File: src/rtl/alu_pkg.sv
// alu_pkg: opcode encodings, FSM states and constants shared by the decoder and seq_alu.
package alu_pkg;
    localparam logic [4:0] ALU_ADD   = 5'b00000;
    localparam logic [4:0] ALU_SUB   = 5'b00001;
    localparam logic [4:0] ALU_AND   = 5'b00011;
    localparam logic [4:0] ALU_OR    = 5'b00100;
    localparam logic [4:0] ALU_XOR   = 5'b00101;
    localparam logic [4:0] ALU_SLT   = 5'b00110;
    localparam logic [4:0] ALU_BEQ   = 5'b00111;
    localparam logic [4:0] ALU_SLL   = 5'b01000;
    localparam logic [4:0] ALU_SLTU  = 5'b01001;
    localparam logic [4:0] ALU_SRL   = 5'b01010;
    localparam logic [4:0] ALU_SRA   = 5'b01011;
    localparam logic [4:0] ALU_LUI   = 5'b01100;
    localparam logic [4:0] ALU_AUIPC = 5'b01101;
    localparam logic [4:0] ALU_BNE   = 5'b01110;
    localparam logic [4:0] ALU_BGE   = 5'b01111;
    localparam logic [4:0] ALU_BGEU  = 5'b10000;
    localparam logic [4:0] ALU_JALR  = 5'b10001;
    localparam logic [4:0] ALU_JAL   = 5'b10010;
    localparam int PC_INC = 4;
    typedef enum logic [1:0] {IDLE, SHIFT, DONE} state_t;
    typedef enum logic [1:0] {SH_L, SH_RL, SH_RA} shdir_t;
endpackage

File: src/rtl/seq_shifter.sv
// seq_shifter: one-bit-per-cycle shifter; the first step is taken on start so an n-bit shift costs n cycles.
module seq_shifter
    import alu_pkg::*;
#(
    parameter int XLEN = 32,
    localparam int SHW = $clog2(XLEN)
) (
    input  logic            clk,
    input  logic            rst_n,
    input  logic            flush,
    input  logic            start,
    input  logic [1:0]      dir,
    input  logic [XLEN-1:0] a,
    input  logic [SHW-1:0]  shamt,
    output logic [XLEN-1:0] first,
    output logic [XLEN-1:0] nxt,
    output logic            last
);
    logic [XLEN-1:0] work;
    logic [SHW-1:0]  cnt;
    logic [1:0]      kind;

    function automatic logic [XLEN-1:0] step(input logic [XLEN-1:0] v, input logic [1:0] k);
        return k == SH_L ? {v[XLEN-2:0], 1'b0} : {k == SH_RA && v[XLEN-1], v[XLEN-1:1]};
    endfunction

    assign first = step(a, dir);
    assign nxt   = step(work, kind);
    assign last  = cnt == SHW'(1);

    always_ff @(posedge clk or negedge rst_n)
        if (!rst_n) begin
            work <= '0;
            cnt  <= '0;
            kind <= '0;
        end else if (flush) begin
            cnt <= '0;
        end else if (start) begin
            work <= first;
            cnt  <= shamt - SHW'(1);
            kind <= dir;
        end else if (cnt != '0) begin
            work <= nxt;
            cnt  <= cnt - SHW'(1);
        end
endmodule

File: src/rtl/seq_alu.sv
// seq_alu: multi-cycle execute unit; single-cycle ops register in one cycle, shifts iterate in seq_shifter.
module seq_alu
    import alu_pkg::*;
#(
    parameter int XLEN = 32
) (
    input  logic            clk,
    input  logic            rst_n,
    input  logic            flush,
    input  logic            in_valid,
    output logic            in_ready,
    input  logic [4:0]      alu_control,
    input  logic [XLEN-1:0] op_a,
    input  logic [XLEN-1:0] op_b,
    input  logic [XLEN-1:0] pc,
    output logic            out_valid,
    input  logic            out_ready,
    output logic [XLEN-1:0] result,
    output logic            branch_taken,
    output logic            illegal_op
);
    localparam int SHW = $clog2(XLEN);

    state_t          state;
    logic [XLEN-1:0] res, first, nxt;
    logic [SHW-1:0]  shamt;
    logic [1:0]      dir;
    logic            tk, ill, last, is_shift, start;

    assign shamt     = op_b[SHW-1:0];
    assign is_shift  = alu_control inside {ALU_SLL, ALU_SRL, ALU_SRA};
    assign dir       = alu_control == ALU_SLL ? SH_L : alu_control == ALU_SRL ? SH_RL : SH_RA;
    assign start     = state == IDLE && in_valid && !flush && is_shift && shamt > SHW'(1);
    assign in_ready  = state == IDLE;
    assign out_valid = state == DONE;

    seq_shifter #(.XLEN(XLEN)) u_shifter (
        .clk(clk), .rst_n(rst_n), .flush(flush), .start(start), .dir(dir),
        .a(op_a), .shamt(shamt), .first(first), .nxt(nxt), .last(last)
    );

    // Shifts of 0 or 1 bit finish here without visiting SHIFT.
    always_comb begin
        res = '0;
        tk  = 1'b0;
        ill = 1'b0;
        case (alu_control)
            ALU_ADD:   res = op_a + op_b;
            ALU_SUB:   res = op_a - op_b;
            ALU_AND:   res = op_a & op_b;
            ALU_OR:    res = op_a | op_b;
            ALU_XOR:   res = op_a ^ op_b;
            ALU_SLT:   begin tk = $signed(op_a) < $signed(op_b); res = {{XLEN-1{1'b0}}, tk}; end
            ALU_SLTU:  begin tk = op_a < op_b; res = {{XLEN-1{1'b0}}, tk}; end
            ALU_BEQ:   begin tk = op_a == op_b; res = op_a - op_b; end
            ALU_BNE:   begin tk = op_a != op_b; res = {{XLEN-1{1'b0}}, tk}; end
            ALU_BGE:   begin tk = $signed(op_a) >= $signed(op_b); res = {{XLEN-1{1'b0}}, tk}; end
            ALU_BGEU:  begin tk = op_a >= op_b; res = {{XLEN-1{1'b0}}, tk}; end
            ALU_SLL, ALU_SRL, ALU_SRA: res = shamt == '0 ? op_a : first;
            ALU_LUI:   res = op_b;
            ALU_AUIPC: res = pc + op_b;
            ALU_JALR, ALU_JAL: begin tk = 1'b1; res = pc + XLEN'(PC_INC); end
            default:   ill = 1'b1;
        endcase
    end

    always_ff @(posedge clk or negedge rst_n)
        if (!rst_n) begin
            state        <= IDLE;
            result       <= '0;
            branch_taken <= 1'b0;
            illegal_op   <= 1'b0;
        end else if (flush) begin
            state <= IDLE;
        end else begin
            case (state)
                IDLE: if (in_valid) begin
                    if (start) begin
                        state <= SHIFT;
                    end else begin
                        result       <= res;
                        branch_taken <= tk;
                        illegal_op   <= ill;
                        state        <= DONE;
                    end
                end
                SHIFT: if (last) begin
                    result       <= nxt;
                    branch_taken <= 1'b0;
                    illegal_op   <= 1'b0;
                    state        <= DONE;
                end
                default: if (out_ready) state <= IDLE;
            endcase
        end
endmodule

File: config.mk
export PLATFORM = asap7
export DESIGN_NAME = seq_alu
export DESIGN_NICKNAME = d
export VERILOG_FILES = /design/src/rtl/alu_pkg.sv /design/src/rtl/seq_shifter.sv /design/src/rtl/seq_alu.sv
export SDC_FILE = /design/constraint.sdc
export NUM_CORES = 1
export LEC_CHECK = 0
export BUFFER_PORTS_ARGS = -buffer_cell BUFx4_ASAP7_75t_R
export CORE_ASPECT_RATIO = 0.8
export CORE_MARGIN = 1.2
export CORE_UTILIZATION = 27
export CORNER = TC
export DETAILED_ROUTE_END_ITERATION = 8
export HOLD_SLACK_MARGIN = 3.0
export PLACE_DENSITY = 0.45
export SETUP_SLACK_MARGIN = 5.0
export SLEW_MARGIN = 5
export SYNTH_ARGS = -nofsm -noshare
export SYNTH_HDL_FRONTEND = slang
export SYNTH_SLANG_ARGS = --single-unit
export TNS_END_PERCENT = 100
File: constraint.sdc
# times in ps, capacitances in fF
create_clock -name clk -period 900 [get_ports clk]
set_input_delay 180 -clock clk [delete_from_list [all_inputs] [get_ports clk]]
set_output_delay 180 -clock clk [all_outputs]
set_load 0.5 [all_outputs]
==> flow_summary.rst, run 1 <==
.. list-table::
   :header-rows: 1

   * - Metric
     - Value
   * - Maximum achievable frequency
     - 1.392 GHz
   * - Class of the most critical hold timing path
     - register to register
   * - Floorplan core area
     - 733.2 µm²
   * - Kind of critical path
     - input port to register
   * - CTS-repair resized insts
     - 0
   * - Final Setup Violations
     - 0
   * - Cell mode on critical path
     - AND3x1
   * - Total of buffers placed on input and output ports
     - 141
   * - Total count of hold-check failures in the final report
     - 0
   * - Count of antenna diodes in the layout
     - 0
   * - Share of flip-flops with an asynchronous set or reset after synthesis
     - 1.000
   * - Setup repair after global routing missed its margin
     - no
   * - Tcrit/Tclk final
     - 0.7981
   * - Clk network pwr share
     - 0.149
   * - Routed vias
     - 18179
   * - Violation count after the first detailed-route iteration
     - 495
   * - Total power of the final layout
     - 0.0006054 W
   * - Area Growth Syn to Fin
     - 7.424%
   * - Worst-case clock skew
     - 3.379 ps
   * - Gate count of the mapped netlist
     - 1804
   * - Cts hold-fix bufs
     - 0
   * - Buffer count from post-CTS setup fixing
     - 0
   * - Status
     - finished clean
   * - Router iterations before antenna repair
     - 4
   * - Global placement routability congestion
     - 0.6037
   * - Global-route usage over all layers
     - 0.09479
   * - Xor and xnor area share after synthesis
     - 0.1037
   * - Critical path, cell by cell
     - BUFx4, OR5x1, BUFx10, NAND3x1, AND4x1, AND2x2, AND3x1, AND3x1, AO32x1, OR2x2, XOR2x1, AO221x1, AO22x2
   * - Cell area power density
     - 2794 nW/µm²
   * - Cell count after placement
     - 2095
   * - Leakage
     - 173.9 nW
   * - Flops & latches, synth
     - 75
   * - Final Hold Slack
     - 58.47 ps
   * - Sequential fraction of the synthesis area
     - 0.1410
   * - Overflow left after global routing
     - 0
   * - Global-route wire length before repair
     - 10200 µm
   * - Transition time at the pin with the least slew margin
     - 257.5 ps
   * - Commonest cells after routing, fill and taps aside
     - AO21x1, AND2x2, NAND2x1
   * - H-tree depth reported by CTS
     - 3
   * - Share of post-route cells with drive strength above 1
     - 0.3727
   * - Count of cell types in the netlist
     - 45
   * - Vert. Die Dim
     - 26.84 µm
   * - Leading cell type in the layout, fill and taps excluded
     - AO21x1
   * - Die ar.
     - 884.6 µm²
   * - Routed Antenna Nets
     - 0
   * - WP buf/inv
     - 2
   * - Critical-path maximum fanout
     - 65
   * - Floorplan row count
     - 89
   * - Sinks on Clock Net
     - 75
   * - Setup TNS Final
     - 0 ps
   * - Synthesized-area fraction occupied by adder cells
     - 0.03297
   * - Fin. max-slew vios
     - 0
   * - Minimum setup slack after placement
     - 159.0 ps
   * - Sw Pwr
     - 0.0002473 W
   * - Share of the synthesized area in compound gates (AO/OA/AOI/OAI)
     - 0.3102
   * - Slew headroom
     - 0.1954
   * - Ys flop type
     - DFFASRHQNx1
   * - Clk Latency, worst-skew pair
     - 57 ps
   * - Yosys warnings
     - 1
   * - Clock transition at the registers of the reported paths
     - 17 ps
   * - Cell-internal power
     - 0.0003578 W
   * - Switching Share
     - 0.4086
   * - Mapped cell area
     - 201.7 µm²
   * - Floorplan die width
     - 32.96 µm
   * - Combinational group share of total power
     - 0.587
   * - Wire per inst
     - 3.450 µm
   * - Period minus WS final
     - 718.3 ps
   * - Crit path capture type
     - register
   * - CP max stage delay
     - 101 ps
   * - Mean Syn Cell Area
     - 0.1118 µm²
   * - Placed wire-length estimate
     - 5597 µm
   * - Synthesized-area fraction occupied by and/or/nand/nor cells
     - 0.3181
   * - Proportion of power drawn by flip-flops and latches
     - 0.263
   * - Slowest cell on the critical path
     - OR5x1
   * - Effective utilization at floorplan
     - 0.2751
   * - Clock Path Buffers
     - 2
   * - Largest family of logic cells by synthesized area
     - simple AND/OR/NAND/NOR gates
   * - Final #Nets
     - 1993
   * - Number of top-level pins
     - 142
   * - Maximum number of pins on one net before global-route repair
     - 76
   * - Worst-case vdd ir drop
     - 1.022 mV
   * - Top cell family by delay on the critical path
     - simple AND/OR/NAND/NOR gates
   * - CTS root buf
     - BUFx8
   * - Worst Setup Slack, final
     - 181.7 ps
   * - Routed WL
     - 7286 µm
   * - Num CTS Buffers
     - 9
   * - TritonCTS clock tree
     - built
   * - Detailed-route vias per instance
     - 8.607
   * - Vias in the first global route
     - 15399
   * - DRC errors left
     - 0
   * - Arrival time at the worst endpoint
     - 759 ps
   * - Critical path startpoint category
     - input port
   * - Count of maximum capacitance violations
     - 0
   * - Required time reported for the critical path endpoint
     - 941 ps
   * - Fin cells
     - 2112
worst register-to-register path, delay by kind of cell (launching register included):
kind                   cells  stage delay [ps]
buffers and inverters      2               83
DFF                        1               96
AOI/OAI and AO/OA          1               19
and+or+nand+nor            5              262
synthesized netlist by cell type, types with 18 or more instances:
cell type | instances | area (µm²)
XNOR2x2 | 75 | 12.03
OR4x1 | 21 | 2.143
AOI21x1 | 58 | 6.765
OA211x2 | 73 | 8.515
AO221x1 | 59 | 8.602
AND4x1 | 46 | 4.695
DFFASRHQNx1 | 75 | 28.43
BUFx2 | 144 | 10.50
NAND3x1 | 18 | 2.887
OR3x1 | 83 | 7.261
OR2x2 | 28 | 2.449
AO21x1 | 232 | 20.30
INVx1 | 130 | 5.686
AND2x2 | 183 | 16.01
XOR2x2 | 50 | 8.019
MAJx2 | 46 | 6.036
NOR2x1 | 53 | 4.636
AND3x1 | 109 | 9.535
NAND2x1 | 144 | 12.60
OA21x2 | 48 | 4.899
worst paths after layout:
path                                endpoint  cells after the start           start  slack (ps)
max                               result[25]                     13  alu_control[0]         182
min                             branch_taken                      1    branch_taken          58
max reg2reg                        result[1]                      8        state[1]         422
min reg2reg                     branch_taken                      1    branch_taken          58
max in group asynchronous         result[30]                      1           rst_n         684
min in group asynchronous  u_shifter.work[4]                      1           rst_n         147
cell type report:
type,instances,area [µm²]
fill,3553,516.5
multi-input combinational,1437,154.3
sequential,75,28.43
timing repair buffer,156,15.99
tap,223,6.503
inverter,130,5.686
tie,75,3.281
clock buffer,14,2.274
clock inverter,2,0.2041
cell families after synthesis:
kind of cell / count (synthesis)
adder cells (fa/ha/maj): 49
AND/OR/NAND/NOR: 699
AO/OA/AOI/OAI: 559
other: 1
buffers and inverters: 291
XOR/XNOR: 130
flip-flops: 75
sequential cells by signal, indices dropped and copies added (netlist names):
| signal | cells |
|---|---|
| u_shifter.work | 32 |
| u_shifter.cnt | 5 |
| state | 2 |
| illegal_op | 1 |
| u_shifter.kind | 2 |
| result | 32 |
| branch_taken | 1 |
layer usage:
layer  up-vias  part of all wire  global-route usage  routed length [µm]
M1        6462                 -                   -                   -
M2       10363              0.41              0.2346                2996
M3        1204              0.46              0.1808                3325
M4         150              0.10             0.02773                 742
M5           0             0.030             0.01809                 222
M6           0                 0                   0                   0
M7           -                 0                   0                   0
power groups by stage:
stage / combinational [W] / sequential, W / clock [W]
2_1_floorplan: 0.000282 / 0.000157 / 0
3_3_place_gp: 0.000352 / 0.000161 / 0
3_5_place_dp: 0.000352 / 0.000161 / 0
4_1_cts: 0.000354 / 0.000159 / 0.0000913
5_1_grt: 0.000372 / 0.000162 / 0.0000949
6_report: 0.000356 / 0.000159 / 0.0000904
through the flow:
| step | area [µm²] | util |
|---|---|---|
| 2_1_floorplan | 204.9 | - |
| 3_3_place_gp | 214.0 | 0.2918 |
| 3_5_place_dp | 214.0 | 0.2918 |
| 4_1_cts | 216.4 | 0.2952 |
| 5_1_grt | 216.6 | 0.2955 |
| 6_report | 216.6 | 0.2955 |
Power figures use the tool's default switching activity.
==> inputs of run 2 (changes only) <==
==> constraint.sdc (replaced) <==
# times in ps, capacitances in fF
create_clock -name clk -period 729 [get_ports clk]
set_input_delay 145.8 -clock clk [delete_from_list [all_inputs] [get_ports clk]]
set_output_delay 145.8 -clock clk [all_outputs]
set_load 0.5 [all_outputs]
==> run 2 against run 1 <==
Sequential share of layout area barely moved. Non-clock buffer count up 10. Final area increased by 0.38%. Cell count up 0.47%. Critical path depth unchanged. Via count up 0.11%. Sequential power grew 24%. Die area is the same. Worst hold slack worse by 0.060 ps. Register-to-register slack got worse by 160 ps. Wire length is 1.2% higher. Critical path type unchanged. Largest cell class unchanged. Largest power group unchanged.
==> flow_summary.rst, run 2 (synthesis gave the netlist of run 1 again) <==
.. list-table::
   :header-rows: 1

   * - Metric
     - Value
   * - Status
     - finished clean
   * - Critical register-to-register path startpoint
     - state[0]
   * - Class of the most critical hold timing path
     - register to register
   * - Commonest cells after routing, fill and taps aside
     - AO21x1, AND2x2, NAND2x1
   * - Vias in the first global route
     - 15687
   * - Total count of hold-check failures in the final report
     - 0
   * - Fraction of the core area covered by cells at the end of the flow
     - 0.2966
   * - Area Growth Syn to Fin
     - 7.830%
   * - Total of buffers placed on input and output ports
     - 141
   * - CTS-repair resized insts
     - 0
   * - Fin. max-slew vios
     - 0
   * - Global placement routability congestion
     - 0.6026
   * - Filler instances
     - 3590
   * - Floorplan core area
     - 733.2 µm²
   * - H-tree depth reported by CTS
     - 3
   * - Clock transition at the registers of the reported paths
     - 17 ps
   * - Number of top-level pins
     - 142
   * - TritonCTS clock tree
     - built
   * - HP Start
     - branch_taken
   * - Setup repair after global routing missed its margin
     - no
   * - Setup TNS Final
     - 0 ps
   * - Effective utilization at floorplan
     - 0.2751
   * - Routed Antenna Nets
     - 0
   * - Required time reported for the critical path endpoint
     - 769 ps
   * - Slew headroom
     - 0.2139
   * - Clock Path Buffers
     - 2
   * - Clk Latency, worst-skew pair
     - 58 ps
   * - Vert. Die Dim
     - 26.84 µm
   * - Final Hold Slack
     - 58.41 ps
   * - Endpoint, Worst Hold
     - branch_taken
   * - DRC errors left
     - 0
   * - Transition time at the pin with the least slew margin
     - 251.6 ps
   * - Maximum achievable frequency
     - 1.513 GHz
   * - Wire per inst
     - 3.474 µm
   * - Worst Hold Path Cells
     - 1
   * - Overflow left after global routing
     - 0
   * - Routed WL
     - 7371 µm
   * - Num CTS Buffers
     - 9
   * - Worst-case clock skew
     - 3.821 ps
   * - CTS root buf
     - BUFx8
   * - Count of antenna diodes in the layout
     - 0
   * - Minimum setup slack after placement
     - 49.61 ps
   * - Die ar.
     - 884.6 µm²
   * - Critical path startpoint category
     - input port
   * - Critical-path maximum fanout
     - 64
   * - Arrival time at the worst endpoint
     - 701 ps
   * - Critical R2R Capture
     - result[16]
   * - Leading cell type in the layout, fill and taps excluded
     - AO21x1
   * - Final #Nets
     - 2003
   * - Largest registers in the final layout
     - result (32), u_shifter.work (32), u_shifter.cnt (5)
   * - Share of post-route cells with drive strength above 1
     - 0.3760
   * - Violation count after the first detailed-route iteration
     - 525
   * - Worst-case vdd ir drop
     - 2.006 mV
   * - Detailed-route vias per instance
     - 8.576
   * - Maximum number of pins on one net before global-route repair
     - 69
   * - Buffer count from post-CTS setup fixing
     - 0
   * - Kind of critical path
     - input port to register
   * - Final Setup Violations
     - 0
   * - Global-route usage over all layers
     - 0.09581
   * - Period minus WS final
     - 661.0 ps
   * - Crit path capture type
     - register
   * - Placed wire-length estimate
     - 5669 µm
   * - Cts hold-fix bufs
     - 0
   * - Tcrit/Tclk final
     - 0.9067
   * - Floorplan die width
     - 32.96 µm
   * - Sinks on Clock Net
     - 75
   * - Router iterations before antenna repair
     - 6
   * - M2 routed wirelength after detailed routing
     - 2992 µm
   * - Routed vias
     - 18199
   * - Sequential Area
     - 28.43 µm²
   * - Count of maximum capacitance violations
     - 0
   * - FF-to-FF setup slack
     - 267 ps
   * - Leakage
     - 175.4 nW
   * - M4 wire length
     - 741 µm
   * - Global-route wire length before repair
     - 10270 µm
   * - M3 routed WL
     - 3411 µm
   * - Floorplan row count
     - 89
   * - Cell area power density
     - 3434 nW/µm²
   * - Area taken by multi-input logic gates
     - 154.3 µm²
   * - Worst r2r path cells
     - 8
   * - Worst Setup Slack, final
     - 67.99 ps
[run 2: area by class of cell]
cell class	instances	area share
clock buffers	12	0.009319
tie cells	75	0.01509
inverters	130	0.02615
clock inverters	4	0.001810
multi-input cells	1437	0.7094
well taps	223	0.02990
flip-flops and latches	75	0.1307
repair buffers	166	0.07757
[run 2: layer usage]
metal | vias to the layer above | part of all wire | GRT usage
M5 | 0 | 0.031 | 0.01965
M4 | 163 | 0.10 | 0.03238
M1 | 6480 | - | -
M7 | - | 0 | 0
M3 | 1180 | 0.46 | 0.1844
M6 | 0 | 0 | 0
M2 | 10376 | 0.41 | 0.2299
[run 2: critical path: stages]
cell and delay, ps:
BUFx4 38, OR5x1 63, BUFx6f 35, NAND3x1 65
AND4x1 58, AND2x2 32, AND3x1 36, AND3x1 28
AO32x1 32, OR2x2 32, XOR2x1 23, AO221x1 27
AO22x2 22
[run 2: where the power goes]
| part | leakage [nW] | internal (W) | switching [W] |
|---|---|---|---|
| clock network | 3.25 | 0.0000568 | 0.0000524 |
| logic | 159 | 0.000215 | 0.000226 |
| registers | 13.6 | 0.000165 | 0.0000314 |
[run 2: worst max path at each step]
stage / startpoint / endpoint / slack (ps)
after floorplan: op_a[8] / result[31] / 135
after global placement: alu_control[0] / result[25] / 54
after detailed placement: alu_control[0] / result[25] / 50
after CTS: alu_control[0] / result[25] / 110
after global routing: alu_control[0] / result[25] / 77
final: alu_control[0] / result[25] / 68
[run 2: through the flow]
stage,power [W],area [µm²],cells
finish,0.0007469,217.5,2122
global route,0.0007730,217.5,2122
CTS,0.0007475,217.5,2122
detailed placement,0.0006385,215.0,2106
global placement,0.0006384,215.0,2106
floorplan,0.0005420,204.9,1878
==> inputs of run 3 (changes only) <==
--- a/config.mk
+++ b/config.mk
@@ -17,5 +17,7 @@
 export SLEW_MARGIN = 5
 export SYNTH_ARGS = -nofsm -noshare
 export SYNTH_HDL_FRONTEND = slang
+export SYNTH_HIERARCHICAL = 1
+export SYNTH_MINIMUM_KEEP_SIZE = 0
 export SYNTH_SLANG_ARGS = --single-unit
 export TNS_END_PERCENT = 100
==> constraint.sdc (replaced) <==
# times in ps, capacitances in fF
create_clock -name clk -period 729 [get_ports clk]
set_input_delay 72.9 -clock clk [delete_from_list [all_inputs] [get_ports clk]]
set_output_delay 72.9 -clock clk [all_outputs]
set_load 0.5 [all_outputs]
==> run 3 against run 2 <==
Synthesized area shrank 0.96%. Worst hold slack worse by 16 ps. Fmax rose by 11%. Total power grew 0.24%. Count of clock-buffer cells in the layout is 1 higher. Wire length grew 1.7%. Core utilization is essentially flat. Combinational power is 1% higher. Clock skew down 0.33 ps. Global-route usage grew 0.34 points. Highest routed layer unchanged.
==> flow_summary.rst, run 3 <==
.. list-table::
   :header-rows: 1

   * - Metric
     - Value
   * - Status
     - finished clean
   * - FF-to-FF setup slack
     - 243 ps
   * - Leading cell type in the layout, fill and taps excluded
     - AO21x1
   * - Period minus WS final
     - 593.0 ps
   * - Worst-case vdd ir drop
     - 1.233 mV
   * - Switching Share
     - 0.4065
   * - Routed WL
     - 7499 µm
   * - Yosys warnings
     - 33
   * - Violation count after the first detailed-route iteration
     - 585
   * - Clock Path Buffers
     - 2
   * - Floorplan row count
     - 89
   * - Share of flip-flops with an asynchronous set or reset after synthesis
     - 1.000
   * - Final Hold Slack
     - 42.76 ps
   * - Sinks on Clock Net
     - 75
   * - Maximum achievable frequency
     - 1.686 GHz
   * - Count of antenna diodes in the layout
     - 0
   * - CTS root buf
     - BUFx8
   * - Number of top-level pins
     - 142
   * - Crit path capture type
     - register
   * - Critical path startpoint category
     - input port
   * - Placed wire-length estimate
     - 5686 µm
   * - Required time reported for the critical path endpoint
     - 768 ps
   * - Cell-internal power
     - 0.0004442 W
   * - Critical register-to-register path startpoint
     - state[1]
   * - Largest registers in the final layout
     - result (32), u_shifter/work (32), u_shifter/cnt (5)
   * - Total of buffers placed on input and output ports
     - 141
   * - Count of maximum capacitance violations
     - 0
   * - Effective utilization at floorplan
     - 0.2739
   * - Routed vias
     - 18561
   * - Ys flop type
     - DFFASRHQNx1
   * - Leakage
     - 178.0 nW
   * - Vias in the first global route
     - 15632
   * - Class of the most critical hold timing path
     - input port to async pin
   * - Xor and xnor area share after synthesis
     - 0.1077
   * - Instance area at placement
     - 214.3 µm²
   * - Total count of hold-check failures in the final report
     - 0
   * - Area contributors post-synth
     - DFFASRHQNx1, AO21x1, AND2x2, XNOR2x2, AO221x1
   * - H-tree depth reported by CTS
     - 3
   * - Tcrit/Tclk final
     - 0.8135
   * - Floorplan die width
     - 32.81 µm
   * - Synthesized-area fraction occupied by adder cells
     - 0.03657
   * - Gate count of the mapped netlist
     - 1784
   * - Count of cell types in the netlist
     - 45
   * - Share of Yosys cell area claimed by the top area cell type
     - 0.1423
   * - Ranking of synthesized cells by instance count
     - AO21x1, AND2x2, INVx1
   * - Arrival time at the worst endpoint
     - 632 ps
   * - Detailed-route vias per instance
     - 8.768
   * - M4 wire length
     - 870 µm
   * - CTS-repair resized insts
     - 0
   * - Global placement routability congestion
     - 0.5832
   * - Floorplan core area
     - 729.3 µm²
   * - Final cell area excluding filler cells
     - 216.7 µm²
   * - Combinational group share of total power
     - 0.597
   * - Transition time at the pin with the least slew margin
     - 246.1 ps
   * - Flops & latches, synth
     - 75
   * - Yosys top cell by area
     - DFFASRHQNx1
   * - Global-route wire length before repair
     - 10450 µm
   * - Vert. Die Dim
     - 26.73 µm
   * - Fin cells
     - 2117
   * - Cell count after placement
     - 2101
   * - Endpoint of the worst setup timing path
     - result[28]
   * - Routed Antenna Nets
     - 0
   * - Final #Nets
     - 1998
   * - Share of post-route cells with drive strength above 1
     - 0.4060
   * - Clk network pwr share
     - 0.142
   * - Mapped cell area
     - 199.7 µm²
   * - Setup repair after global routing missed its margin
     - no
   * - Overflow left after global routing
     - 0
   * - Sw Pwr
     - 0.0003043 W
   * - Share of the synthesized area in compound gates (AO/OA/AOI/OAI)
     - 0.3218
   * - Buffer count from post-CTS setup fixing
     - 0
   * - Num CTS Buffers
     - 9
   * - Wire per inst
     - 3.542 µm
   * - Worst-case clock skew
     - 3.495 ps
   * - Filler instances
     - 3589
   * - Maximum number of pins on one net before global-route repair
     - 76
   * - Synthesized-area fraction occupied by and/or/nand/nor cells
     - 0.3034
   * - Fin. max-slew vios
     - 0
   * - Largest family of logic cells by synthesized area
     - compound AO/OA/AOI/OAI gates
   * - Global-route usage over all layers
     - 0.09924
   * - Cell area power density
     - 3456 nW/µm²
   * - Final Setup Violations
     - 0
   * - Setup crit start
     - alu_control[0]
   * - Clock transition at the registers of the reported paths
     - 17 ps
   * - M2 routed wirelength after detailed routing
     - 3295 µm
   * - Slew headroom
     - 0.2309
   * - Critical R2R Capture
     - u_shifter/work[7]
   * - Die ar.
     - 876.8 µm²
   * - Clk Latency, worst-skew pair
     - 57 ps
   * - Area Growth Syn to Fin
     - 8.475%
   * - Setup TNS Final
     - 0 ps
   * - M3 routed WL
     - 3140 µm
   * - Kind of critical path
     - input port to register
   * - DRC errors left
     - 0
   * - Cts hold-fix bufs
     - 0
   * - Sequential fraction of the synthesis area
     - 0.1423
   * - Worst r2r path cells
     - 7
   * - Commonest cells after routing, fill and taps aside
     - AO21x1, AND2x2, BUFx4
   * - Top-count cell post-synth
     - AO21x1
   * - Router iterations before antenna repair
     - 4
   * - Mean Syn Cell Area
     - 0.1120 µm²
   * - Critical-path maximum fanout
     - 12
   * - Proportion of power drawn by flip-flops and latches
     - 0.261
   * - TritonCTS clock tree
     - built
## run 3: cell types whose count changed after synthesis, moves of 16 or more
cell / delta
OA21x2: +41
OR3x1: +34
BUFx2: -29
AO221x1: +26
NAND2x1: -25
AND3x1: -21
AOI21x1: -18
NOR2x1: -16
## run 3: logic make-up after synthesis
kind of cell / Yosys count
AND/OR/NAND/NOR: 664
other: 2
buffers and inverters: 279
XOR/XNOR: 134
adder cells (fa/ha/maj): 54
flip-flops: 75
AO/OA/AOI/OAI: 576
## run 3: cell type report
cell class                 count  area (µm²)  area share
tie                           75       3.281     0.01514
clock buffer                  13       2.070    0.009556
multi-input combinational   1428       153.7      0.7093
tap                          223       6.503     0.03001
sequential                    75       28.43      0.1312
inverter                     137       6.007     0.02773
timing repair buffer         163       16.43     0.07584
clock inverter                 3      0.2624    0.001211
## run 3: critical path, stage by stage
cell,delay (ps)
BUFx4,32
OR5x1,74
NAND2x1,31
NAND2x1,19
FAx1,37
INVx1,26
AND5x1,30
OR4x1,51
OA211x2,37
AO21x2,31
AO31x2,26
AND4x1,17
OR4x1,49
AO221x1,36
XOR2x2,34
AO221x1,23
## run 3: power by group through the flow
| stage | sequential [W] | clock [W] | combinational [W] |
|---|---|---|---|
| after detailed placement | 0.000198 | 0 | 0.000444 |
| after CTS | 0.000195 | 0.000108 | 0.000445 |
| after global routing | 0.000198 | 0.000113 | 0.000466 |
| after floorplan | 0.000193 | 0 | 0.000354 |
| final | 0.000195 | 0.000107 | 0.000447 |
| after global placement | 0.000198 | 0 | 0.000444 |
## run 3: metal layers
metal	vias to the layer above	GRT usage	share of wire
M1	6508	-	-
M2	10574	0.2607	0.44
M3	1351	0.1743	0.42
M4	128	0.03285	0.12
M5	0	0.01725	0.026
M6	0	0	0
M7	-	0	0
## run 3: metrics by stage
step                      setup WS, ps  total power, W    util
after floorplan                  101.3       0.0005469       -
after global routing             122.3       0.0007757  0.2971
after global placement           82.97       0.0006418  0.2939
after CTS                        140.0       0.0007485  0.2971
after detailed placement         76.92       0.0006417  0.2939
final                            136.0       0.0007487  0.2971
## run 3: worst min path at each step
stage | from | end | slack [ps]
after floorplan | rst_n | branch_taken | 52
after global placement | result[0] | result[0] | 65
after detailed placement | result[0] | result[0] | 65
after CTS | rst_n | u_shifter/work[27] | 55
after global routing | rst_n | u_shifter/work[27] | 42
final | rst_n | u_shifter/work[27] | 43
